===== config.mk =====
export PLATFORM = ihp-sg13g2
export DESIGN_NAME = fetch_stage
export DESIGN_NICKNAME = d
export VERILOG_FILES = /design/src/rtl/fetch_stage_pkg.sv /design/src/rtl/fetch_stage_if_id_reg.sv /design/src/rtl/fetch_stage.sv
export SDC_FILE = /design/constraint.sdc
export NUM_CORES = 1
export LEC_CHECK = 0
export BUFFER_PORTS_ARGS = -buffer_cell sg13g2_buf_2
export CORE_UTILIZATION = 30
export CTS_CLUSTER_SIZE = 5
export DETAILED_ROUTE_END_ITERATION = 12
export GPL_ROUTABILITY_DRIVEN = 0
export HOLD_SLACK_MARGIN = 0.03
export PLACE_DENSITY_LB_ADDON = 0.1
export SYNTH_ARGS = -nofsm -noshare
export SYNTH_HDL_FRONTEND = slang
export SYNTH_HIERARCHICAL = 1
export SYNTH_SLANG_ARGS = --single-unit
export TNS_END_PERCENT = 50

===== constraint.sdc =====
create_clock -name clk -period 2.43 [get_ports clk]
set_clock_uncertainty 0.2 [all_clocks]
set_input_delay 0.486 -clock clk [delete_from_list [all_inputs] [get_ports clk]]
set_output_delay 0.486 -clock clk [all_outputs]
set_load 0.01 [all_outputs]

===== src/rtl/fetch_stage_pkg.sv =====
// Shared constants and next-PC select encoding for the fetch stage.
// Imported by fetch_stage and if_id_reg.
package fetch_stage_pkg;

  localparam logic [31:0] NOP_INSTR    = 32'h0000_0000;
  localparam logic [31:0] RESET_VECTOR = 32'h0000_0000;
  localparam logic [31:0] PC_INCR      = 32'd4;

  typedef enum logic [1:0] {
    NPC_SEL_PC4    = 2'd0,
    NPC_SEL_HOLD   = 2'd1,
    NPC_SEL_BRANCH = 2'd2,
    NPC_SEL_JUMP   = 2'd3
  } npc_sel_t;

  function automatic logic [31:0] word_align(input logic [31:0] addr);
    return {addr[31:2], 2'b00};
  endfunction

endpackage


===== src/rtl/fetch_stage_if_id_reg.sv =====
// IF/ID pipeline register: flush > squash > stall > load.
// Latency: 1 cycle. Backpressure: stall holds every field.
// Squashed slots keep the old pc4 so only instr/valid change.
module if_id_reg
  import fetch_stage_pkg::*;
(
  input  logic        clk,
  input  logic        rst,
  input  logic        stall,
  input  logic        flush,
  input  logic        squash,
  input  logic [31:0] instr,
  input  logic [31:0] pc4,
  output logic [31:0] id_instr,
  output logic [31:0] id_pc4,
  output logic        id_valid
);

  always_ff @(posedge clk) begin
    if (rst) begin
      id_instr <= NOP_INSTR;
      id_pc4   <= 32'h0000_0000;
      id_valid <= 1'b0;
    end else if (flush || squash) begin
      // flush and squash differ only in priority, not in effect
      id_instr <= NOP_INSTR;
      id_valid <= 1'b0;
    end else if (!stall) begin
      id_instr <= instr;
      id_pc4   <= pc4;
      id_valid <= 1'b1;
    end
  end

endmodule


===== src/rtl/fetch_stage.sv =====
// Instruction fetch: next-PC select, IF/ID register, sticky misalign flag.
// Latency: 1 cycle instr_in -> id_instr. Backpressure: stall holds PC and IF/ID; redirects override stall.
// BRANCH_DELAY_SLOT_EN: redirects keep the IF instruction as a delay slot instead of squashing it.
module fetch_stage
  import fetch_stage_pkg::*;
(
  input  logic        clk,
  input  logic        rst,
  input  logic [31:0] pc,
  input  logic [31:0] instr_in,
  input  logic        stall,
  input  logic        branch_taken,
  input  logic [31:0] branch_target,
  input  logic        jump,
  input  logic [31:0] jump_target,
  input  logic        flush,
  output logic [31:0] next_pc,
  output logic [31:0] id_instr,
  output logic [31:0] id_pc4,
  output logic        id_valid,
  output logic        misalign_err
);

  logic [31:0] pc4;
  logic [31:0] raw_target;
  logic        redirect;
  logic        squash;
  logic        if_stall;
  npc_sel_t    sel;

  assign pc4      = pc + PC_INCR;
  assign redirect = jump | branch_taken;

  always_comb begin
    sel = NPC_SEL_PC4;
    if (jump)              sel = NPC_SEL_JUMP;
    else if (branch_taken) sel = NPC_SEL_BRANCH;
    else if (stall)        sel = NPC_SEL_HOLD;
  end

  assign raw_target = (sel == NPC_SEL_JUMP) ? jump_target : branch_target;

  always_comb begin
    next_pc = pc4;
    if (rst) begin
      next_pc = RESET_VECTOR;
    end else begin
      case (sel)
        NPC_SEL_JUMP,
        NPC_SEL_BRANCH: next_pc = word_align(raw_target);
        NPC_SEL_HOLD:   next_pc = pc;
        default:        next_pc = pc4;
      endcase
    end
  end

`ifdef BRANCH_DELAY_SLOT_EN
  // PC moves on a redirect, so the delay slot must load even under stall
  assign squash   = 1'b0;
  assign if_stall = stall & ~redirect;
`else
  assign squash   = redirect;
  assign if_stall = stall;
`endif

  if_id_reg u_if_id_reg (
    .clk      (clk),
    .rst      (rst),
    .stall    (if_stall),
    .flush    (flush),
    .squash   (squash),
    .instr    (instr_in),
    .pc4      (pc4),
    .id_instr (id_instr),
    .id_pc4   (id_pc4),
    .id_valid (id_valid)
  );

  always_ff @(posedge clk) begin
    if (rst)
      misalign_err <= 1'b0;
    else if (redirect && (raw_target[1:0] != 2'b00))
      misalign_err <= 1'b1;
  end

endmodule


# Word level (Yosys, flattened, before mapping)
# Cells that the tools add are included.
[totals] reg_bits=66 in_bits=134 wordCells=23
[classes] add_sub_neg=1 eq_ne=3 mux=6 n_bitwise=3 reduce_logical=6
[ops] cell="$mux 32" count=2
[ops] cell="$pmux 32 s2" count=1
[ops] cell="$add 32x3->32 const B" count=1
[ops] cell="$eq 2x2->1 const B" count=2
[ops] cell="$mux 2" count=2
[ops] cell="$reduce_or 2->1" count=2
[ops] cell="$eq 2x1->1 const B" count=1
[ops] cell="$not 1->1" count=2
[ops] cell="$reduce_and 2->1" count=1
[ops] cell="$reduce_bool 2->1" count=1
[ops] cell="$logic_and 1x1->1" count=1
[ops] cell="$logic_or 1x1->1" count=1
[ops] cell="$mux 1" count=1
[ops] cell="$or 1x1->1" count=1

# Longest topological paths before layout
# Gate-level depths: netlist of run 1.
[logic_depth] ltp_word=7 depth_mapped=7

# Modules after synthesis
# Netlist of run 1, hierarchy kept.
[modules_own_cells] mod="if_id_reg" instances=1 cells_each=283 area_each_um2=5414.2 seq_area_each_um2=3184.3
[modules_own_cells] mod="fetch_stage" instances=1 cells_each=324 area_each_um2=3176.1 seq_area_each_um2=49.0

# Worst setup path after synthesis of run 1
# Ideal clock, no wire load.
[synth_timing] path_type="input port to output port" from="input pc[13]" to="output next_pc[23]" t_arrival_ps=1510 t_required_ps=1744 path_slack_ps=234 stages=6 cell_sequence="nand4_1 -> nor4_2 -> buf_8 -> nand3_1 -> or4_1 -> nand3_1"
[synth_via] elab_chain_cells=3
[synth_rtl] element="start, declared" line="fetch_stage.sv:9" rtl="input logic [31:0] pc,"
[synth_rtl] element="$add 32x3->32" line="fetch_stage.sv:31" rtl="assign pc4 = pc + PC_INCR;"
[synth_rtl] element="$pmux 32 s2" line="fetch_stage.sv:48" rtl="case (sel)"
[synth_rtl] element="$mux 32" line="fetch_stage.sv:45" rtl="if (rst) begin"
[synth_rtl] element="end, declared" line="fetch_stage.sv:17" rtl="output logic [31:0] next_pc,"
# Every way passes these cells.

# Worst setup path after layout of run 1
[layout_timing] from="input pc[3]" to="output next_pc[10]"
[layout_via] elab_chain_cells=3
[layout_rtl] element="$add 32x3->32" line="fetch_stage.sv:31"
[layout_rtl] element="via pc4[10]" line="fetch_stage.sv:24" rtl="logic [31:0] pc4;"
[layout_rtl] element="$pmux 32 s2" line="fetch_stage.sv:48"
[layout_rtl] element="$mux 32" line="fetch_stage.sv:45"
# The timed path passes the listed nets, and every way through them passes these cells.

==> results of run 1 <==
==> state kept, by name, summed over array words and instances (netlist names) <==
register and cells:
u_if_id_reg/id_instr 32, u_if_id_reg/id_pc4 32, misalign_err 1, u_if_id_reg/id_valid 1
==> kinds of logic (layout without fill, tap and decap cells) <==
group,Yosys count,in the layout,synth area share [%]
DFF,66,66,37.64
other,2,66,0.1690
and+or+nand+nor,308,308,31.98
buffers and inverters,64,386,5.893
xor gates and xnor gates,27,27,4.562
AOI/OAI and AO/OA,108,108,13.00
muxes,32,32,6.759
==> final timing paths <==
path / start / to / depth (start not counted) / slack (ps)
max: pc[3] / next_pc[10] / 10 / 50
min: u_if_id_reg/id_instr[7] / u_if_id_reg/id_instr[7] / 2 / 90
max reg2reg: u_if_id_reg/id_pc4[29] / u_if_id_reg/id_pc4[29] / 2 / 1690
min reg2reg: u_if_id_reg/id_instr[7] / u_if_id_reg/id_instr[7] / 2 / 90
==> metrics by stage <==
step | instance area (sq um) | utilization, %
3_3_place_gp | 11430 | 40.66
3_5_place_dp | 11430 | 40.66
5_1_grt | 12500 | 44.47
6_report | 12500 | 44.47
4_1_cts | 12250 | 43.60
2_1_floorplan | 9056 | -
==> synthesized netlist by cell type <==
master | n | area (sq um)
nor2_2 | 1 | 10.89
nand3b_1 | 1 | 12.70
nand2_1 | 54 | 391.9
nor2_1 | 43 | 312.1
dfrbpq_1 | 66 | 3233
xnor2_1 | 19 | 275.8
o21ai_1 | 17 | 154.2
a21oi_1 | 50 | 453.6
nor4_2 | 1 | 21.77
inv_1 | 15 | 81.65
a22oi_1 | 23 | 249.5
nor2b_1 | 98 | 889.1
or2_1 | 7 | 63.50
buf_8 | 4 | 94.35
mux2_1 | 32 | 580.6
and3_1 | 2 | 25.40
buf_1 | 43 | 312.1
nor3_2 | 1 | 16.33
xor2_1 | 8 | 116.1
a221oi_1 | 17 | 246.8
or4_1 | 7 | 101.6
nor3_1 | 11 | 99.79
and2_1 | 3 | 27.22
nand4_1 | 14 | 152.4
tiehi | 2 | 14.52
a21o_1 | 1 | 12.70
buf_2 | 2 | 18.14
and4_1 | 1 | 14.52
or3_1 | 2 | 25.40
nand3_1 | 16 | 145.2
nor4_1 | 11 | 119.8
nand2b_1 | 35 | 317.5
==> routing by layer <==
layer   track usage (%)  wire [microns]  part of all wire, %
Metal5                0               0                    0
Metal2            19.39           12980                   50
Metal4           0.1811             962                  3.7
Metal3            13.74           12230                   47
==> final cells by class <==
cell class / instances / area, sq um / area share (%)
clock inverters: 14 / 76.20 / 0.6098
flip-flops and latches: 66 / 3233 / 25.87
inverters: 15 / 81.65 / 0.6534
clock buffers: 17 / 749.3 / 5.997
multi-input cells: 475 / 4903 / 39.23
tie cells: 66 / 479.0 / 3.833
repair buffers: 340 / 2974 / 23.80
==> power by group through the flow <==
stage | registers [uW] | clock network, uW | logic [uW]
after floorplan | 1510 | 0 | 200
after global placement | 1510 | 0 | 386
after detailed placement | 1510 | 0 | 388
after CTS | 1500 | 1460 | 390
after global routing | 1500 | 1510 | 441
final | 1500 | 1420 | 400
==> worst max-delay path: stages <==
cell	delay (ps)
buf_2	90
nand4_1	140
buf_2	140
buf_4	110
buf_1	100
nor2_1	100
xnor2_1	140
a221oi_1	190
nor2_1	90
buf_2	100
==> what timing repair did <==
action	4_1_cts	5_1_grt
setup endpoints to repair	0	24
hold endpoints to repair	0	0
gates resized for setup	0	12
setup buffers	0	19
==> impl_metrics.ini, run 1 <==
[final_layout]
mostFrequentLayoutCell = buf_2
final_cells = 993
nets = 1115
area.growth.synth_to_final_pct = 45.45
fillers = 1829
drive_gt1_share_pct = 27.19
diodes = 0
layout_common_cells = buf_2, nor2b_1, buf_1

[sta]
slew_violations = 0
rsz0062_at_grt = yes
finalCritPeriodShare_pct = 98.02
hold_viol = 0
fin_hold_ws_ps = 94.96
tightestPinTransition_ps = 236.1
setup_viol = 0
fin_ws_ps = 48.08
final.setup.tns_ps = 0
period_needed_ps = 2382
max_freq_ghz = 0.4198
maxSlewHeadroom_pct = 90.58
drv_fanout = 1

[hold_path]
hold_class = reg -> reg

[placement]
dp_hpwl_microns = 21760
dp_cells = 943
dp_slack_ps = 8.524
portBuffers = 231

[cts]
cts_max_level = 4
cts.reportedPaths.clkPinSlew_ps = 30
cts_tree = built
cts-root-buf = buf_8
clock_latency_ps = 290
cts_made_buffers = 17
cts_buffer_depth = 2
clock-sinks = 66
cts_hold_buf = 0

[power_and_ir_drop]
pwr-share-comb_pct = 12.1
p_seq_share_pct = 45.2
p_leak_uw = 1.033
swShare_pct = 19.05
power_uw = 3321
internal_power_uw = 2687
p_clk_share_pct = 42.8
powerDensity_nw_per_um2 = 265.8
power_switching_uw = 632.6
max-vdd-ir-drop_mv = 10.04

[global_routing]
grt.total_usage_pct = 8.184
antenna_found_initial = 0
grt_pass1_vias = 5510
gr-total-overflow = 0
grt_max_degree = 17
grt_pass1_wl_microns = 38330

[floorplanning]
initial_core_util_pct = 30.57
die_h_microns = 204.2
num_io_pins = 232
coreArea_sq_um = 28100
die-area_sq_um = 41710
row_count = 44
tap_cells = 0
die_x_microns = 204.2

[critical_path]
path_class = in -> out
cp.arrival_ps = 1700
cp_data_required_time_ps = 1740
start_kind = input pin
cp_max_fo = 8
endpoint_kind = output pin

[synth]
synth_warnings = 4
yosysSeqAreaShare_pct = 37.64
yosysUniqueCellTypes = 32
avgSynthCellArea_sq_um = 14.15
synthCells = 607
syn_area_sq_um = 8591
ys_ff_latch = 66

[status]
status = finished, violations left
failed_checks = fanout limit

[drt]
drtPass1Iterations = 4
vias = 5331
wire_per_inst_microns = 26.36
drt_iter0_markers = 222
drcViolationCount = 0
wl_microns = 26170
avgViaCountPerCell = 5.369
ant_nets = 0

[flow_run]
maxCapViolCount = 0
(Power assumes the default switching activity.)
==> inputs of run 2 (changes only) <==
--- a/config.mk
+++ b/config.mk
@@ -6,7 +6,7 @@
 export NUM_CORES = 1
 export LEC_CHECK = 0
 export BUFFER_PORTS_ARGS = -buffer_cell sg13g2_buf_2
-export CORE_UTILIZATION = 30
+export CORE_UTILIZATION = 46
 export CTS_CLUSTER_SIZE = 5
 export DETAILED_ROUTE_END_ITERATION = 12
 export GPL_ROUTABILITY_DRIVEN = 0
==> run 2 against run 1 <==
Routed wire length shrank 7.0%; fmax shrank 3.3%; clock power decreased by 40%; highest routed layer unchanged; flip-flop and latch count unchanged; critical path type unchanged; global-route usage increased by 2.4 points; combinational power grew 1%; worst hold slack improved by 1.8 ps; sequential share of layout area grew 0.42 points; the flow finishes with violations (fanout limit, setup timing); first-iteration DRC count increased by 47%; via count rose by 4.4%; total power fell by 17%; register-to-register slack is essentially flat.
==> impl_metrics.ini, run 2 (synthesized netlist as in run 1, its figures left out) <==
[sta]
finalCritPeriodShare_pct = 101.3
maxSlewHeadroom_pct = 86.26
hold_viol = 0
max_freq_ghz = 0.4061
drv_fanout = 1
period_needed_ps = 2462
slew_violations = 0
fin_hold_ws_ps = 96.73
fin_ws_ps = -32.44
rsz0062_at_grt = yes
setup_viol = 3
tightestPinTransition_ps = 344.5

[floorplanning]
num_io_pins = 232
initial_core_util_pct = 47.64
row_count = 35
tap_cells = 0
die_h_microns = 171.7
coreArea_sq_um = 18040
die-area_sq_um = 29470
die_x_microns = 171.7

[power_and_ir_drop]
power_switching_uw = 548.9
powerDensity_nw_per_um2 = 223.9
p_leak_uw = 0.4288
max-vdd-ir-drop_mv = 7.930
internal_power_uw = 2203
swShare_pct = 19.94
pwr-share-comb_pct = 14.7
p_seq_share_pct = 54.4
p_clk_share_pct = 30.9

[placement]
dp_hpwl_microns = 19820
dp_slack_ps = -39.78
portBuffers = 231
dp_cells = 943

[global_routing]
gr-total-overflow = 0
grt.total_usage_pct = 10.61
grt_pass1_wl_microns = 35650
grt_max_degree = 17
antenna_found_initial = 0
grt_pass1_vias = 5478

[critical_path]
max_stage_delay_ps = 300
crit_buf_inv = 5
cp_cell_sequence = buf_2 -> nand4_1 -> buf_2 -> buf_4 -> buf_1 -> or4_1 -> nor4_1 -> o21ai_1 -> a21oi_1 -> buf_2
crit_slowest_cell = or4_1
cp.arrival_ps = 1780
r2r_start = u_if_id_reg/id_pc4[30]
path_class = in -> out
cp_data_required_time_ps = 1740
worstSetupStartpoint = pc[3]
crit_top_cell = buf_2
cp_max_fo = 5
endpoint_kind = output pin
start_kind = input pin
critPathTopFamily = simple AND/OR/NAND/NOR gates

[final_layout]
layout_common_cells = buf_2, buf_1, nor2b_1
diodes = 0
nets = 1126
drive_gt1_share_pct = 27.69
final_cells = 1004
mostFrequentLayoutCell = buf_2
reg.largest.list = u_if_id_reg/id_instr: 32 flops, u_if_id_reg/id_pc4: 32 flops
area.growth.synth_to_final_pct = 43.10

[hold_path]
hold_start = u_if_id_reg/id_valid
hold_class = reg -> reg

[drt]
avgViaCountPerCell = 5.541
vias = 5563
drtPass1Iterations = 4
ant_nets = 0
drcViolationCount = 0
drt_iter0_markers = 327
wire_per_inst_microns = 24.25
wl_microns = 24340

[cts]
cts.reportedPaths.clkPinSlew_ps = 30
cts_max_level = 4
clock-sinks = 66
cts_buffer_depth = 2
cts-root-buf = buf_4
cts_tree = built
cts_made_buffers = 17
clock_latency_ps = 330

[status]
failed_checks = fanout limit, setup timing
status = finished, violations left

[flow_run]
maxCapViolCount = 0
## run 2: cell types whose count changed in the layout (fill, tap and decap cells not counted), moves of 2 or more
| cell | before | now |
|---|---|---|
| buf_16 | 16 | 1 |
| buf_8 | 4 | 20 |
| a21oi_1 | 50 | 46 |
| a21oi_2 | 0 | 4 |
| buf_2 | 236 | 238 |
| buf_1 | 97 | 106 |
## run 2: worst paths after layout
path / to / slack (ps) / cells past startpoint
setup / recovery: next_pc[22] / -30 / 10
hold / removal: u_if_id_reg/id_valid / 100 / 2
setup reg to reg: u_if_id_reg/id_pc4[30] / 1680 / 2
hold reg to reg: u_if_id_reg/id_valid / 100 / 2
## run 2: worst min-delay path, delay by kind of cell, from the launching register on
family	cells	cell delay, ps
flip-flops	1	180
AO/OA/AOI/OAI	1	50
buffers and inverters	1	30
## run 2: through the flow
stage | power, uW | instance area [sq um] | TNS [ps] | utilization [%]
floorplan | 1715 | 9056 | 0 | -
global placement | 1886 | 11380 | 0 | 63.12
detailed placement | 1894 | 11380 | -39.78 | 63.12
CTS | 2751 | 11960 | 0 | 66.30
global route | 2859 | 12290 | -1115 | 68.17
finish | 2753 | 12290 | -51.78 | 68.17
## run 2: power by group through the flow
| stage | Clock, uW | Sequential, uW | Combinational, uW |
|---|---|---|---|
| 4_1_cts | 867 | 1500 | 387 |
| 6_report | 850 | 1500 | 405 |
| 3_3_place_gp | 0 | 1510 | 374 |
| 3_5_place_dp | 0 | 1510 | 381 |
| 5_1_grt | 921 | 1500 | 441 |
| 2_1_floorplan | 0 | 1510 | 200 |
## run 2: cell type report
cell class	count	area (sq um)
Timing Repair Buffer	351	3097
Inverter	15	81.65
Multi-Input combinational cell	475	4935
Clock inverter	14	76.20
Clock buffer	17	391.9
Tie cell	66	479.0
Sequential cell	66	3233
Fill cell	956	5741
## run 2: layer usage
layer | vias to the layer above | track usage, % | wire length [microns]
Metal5 | - | 0 | 0
Metal4 | 0 | 0.4617 | 1279
Metal1 | 2849 | - | -
Metal2 | 2517 | 26.08 | 12200
Metal3 | 197 | 16.88 | 10860
## run 2: timing repair
action,CTS,global route
endpoints found under the setup margin,1,18
hold endpoints to repair,0,0
cloned,0,0
gates resized for setup,1,29
hold buffers,0,0
pin swaps,1,26
setup buffers,13,17
==> inputs of run 3 (changes only) <==
--- a/config.mk
+++ b/config.mk
@@ -12,6 +12,7 @@
 export GPL_ROUTABILITY_DRIVEN = 0
 export HOLD_SLACK_MARGIN = 0.03
 export PLACE_DENSITY_LB_ADDON = 0.1
+export REMOVE_ABC_BUFFERS = 1
 export SYNTH_ARGS = -nofsm -noshare
 export SYNTH_HDL_FRONTEND = slang
 export SYNTH_HIERARCHICAL = 1
==> constraint.sdc (replaced) <==
create_clock -name clk -period 3.05 [get_ports clk]
set_clock_uncertainty 0.2 [all_clocks]
set_input_delay 0.61 -clock clk [delete_from_list [all_inputs] [get_ports clk]]
set_output_delay 0.61 -clock clk [all_outputs]
set_load 0.01 [all_outputs]
==> run 3 against run 2 <==
The flow finishes with violations (fanout limit); register-to-register slack improved by 620 ps; via count decreased by 5.6%; design area decreased by 4.3%; worst setup slack improved by 320 ps; clock-buffer cell count unchanged; die area unchanged; critical path type unchanged; critical endpoint is now next_pc[27]; largest power group unchanged.
==> impl_metrics.ini, run 3 (synthesized netlist as in run 1, its figures left out) <==
[final_layout]
reg.largest.list = u_if_id_reg/id_instr: 32 flops, u_if_id_reg/id_pc4: 32 flops
nets = 1080
diodes = 0
post-route-util_pct = 65.26
layout_common_cells = buf_2, nor2b_1, buf_1
drive_gt1_share_pct = 26.72
mostFrequentLayoutCell = buf_2
area.growth.synth_to_final_pct = 37.00
fillers = 1009

[global_routing]
grt_pass1_wl_microns = 34540
gr-total-overflow = 0
grt_pass1_vias = 5252
grt.total_usage_pct = 10.21
grt_max_degree = 17
antenna_found_initial = 0

[critical_path]
cp_data_required_time_ps = 2240
crit_slowest_cell = nor4_2
path_class = in -> out
start_kind = input pin
cp_cell_sequence = buf_2 -> nand4_1 -> nor4_2 -> buf_8 -> nand4_1 -> or4_1 -> nand3b_1 -> buf_2
cp.arrival_ps = 1950
endpoint_kind = output pin
cp_max_fo = 8
max_stage_delay_ps = 310

[status]
failed_checks = fanout limit
status = finished, violations left

[sta]
period_needed_ps = 2762
drv_fanout = 1
hold_viol = 0
finalCritPeriodShare_pct = 90.56
maxSlewHeadroom_pct = 83.59
rsz0062_at_grt = no
final.setup.tns_ps = 0
slew_violations = 0
setup_viol = 0
max_freq_ghz = 0.3621
fin_hold_ws_ps = 97.79
tightestPinTransition_ps = 411.5

[drt]
wl_microns = 22930
ant_nets = 0
drtPass1Iterations = 4
drt_iter0_markers = 285
wl_metal3_microns = 9831
avgViaCountPerCell = 5.484
wl_metal4_microns = 653
wl_metal2_microns = 12450
vias = 5254
drcViolationCount = 0
wire_per_inst_microns = 23.94

[flow_run]
maxCapViolCount = 0

[cts]
cts_made_buffers = 17
clock_latency_ps = 320
clock-sinks = 66
cts-root-buf = buf_4
cts_hold_buf = 0
cts_max_level = 4
cts_setup_buffers = 0
cts.reportedPaths.clkPinSlew_ps = 30
postCtsResizedCells = 0
cts_tree = built
cts_buffer_depth = 2

[floorplanning]
die-area_sq_um = 29470
tap_cells = 0
coreArea_sq_um = 18040
initial_core_util_pct = 47.64
die_h_microns = 171.7
die_x_microns = 171.7
num_io_pins = 232
row_count = 35

[placement]
dp_hpwl_microns = 19430
portBuffers = 231

[power_and_ir_drop]
pwr-share-comb_pct = 14.0
p_clk_share_pct = 31.1
power_switching_uw = 429.1
internal_power_uw = 1745
p_seq_share_pct = 54.9
powerDensity_nw_per_um2 = 184.7
p_leak_uw = 0.4474
max-vdd-ir-drop_mv = 7.671
swShare_pct = 19.74

[hold_path]
hold_class = reg -> reg
[run 3: critical path, delay by kind of cell]
kind | cells | cell delay [ps]
buf+inv | 3 | 360
simple gates | 5 | 990
[run 3: power by group through the flow]
stage          clock network [uW]  logic, uW  registers, uW
2_1_floorplan                   0        127           1210
3_3_place_gp                    0        296           1200
3_5_place_dp                    0        301           1210
4_1_cts                       694        302           1190
5_1_grt                       731        335           1190
6_report                      676        305           1190
[run 3: path summary, 6_finish.rpt]
check	start	endpoint	slack [ps]	cells past startpoint
hold reg to reg	u_if_id_reg/id_instr[22]	u_if_id_reg/id_instr[22]	100	2
hold / removal	u_if_id_reg/id_instr[22]	u_if_id_reg/id_instr[22]	100	2
setup / recovery	pc[2]	next_pc[27]	290	8
setup reg to reg	u_if_id_reg/id_pc4[27]	u_if_id_reg/id_pc4[27]	2300	2
[run 3: stage by stage]
| step | instance area [sq um] | total power, uW | worst slack (ps) | cells |
|---|---|---|---|---|
| after floorplan | 8631 | 1334 | 204.8 | 622 |
| after global placement | 11300 | 1501 | 378.2 | 927 |
| after detailed placement | 11300 | 1507 | 318.7 | 927 |
| after CTS | 11770 | 2189 | 303.4 | 958 |
| after global routing | 11770 | 2259 | 161.9 | 958 |
| final | 11770 | 2174 | 288.0 | 958 |
[run 3: area by class of cell]
| type | count | area, sq um | share of cell area (%) |
|---|---|---|---|
| Clock buffer | 17 | 391.9 | 3.330 |
| Clock inverter | 14 | 76.20 | 0.6474 |
| Inverter | 15 | 81.65 | 0.6937 |
| Multi-Input combinational cell | 475 | 4837 | 41.10 |
| Sequential cell | 66 | 3233 | 27.47 |
| Tie cell | 66 | 479.0 | 4.070 |
| Timing Repair Buffer | 305 | 2671 | 22.69 |
[run 3: layer usage]
layer,GRT usage (%),vias to the layer above,part of all wire [%]
Metal4,0,0,2.8
Metal5,0,-,0
Metal2,26.50,2347,54
Metal1,-,2757,-
Metal3,15.52,150,43
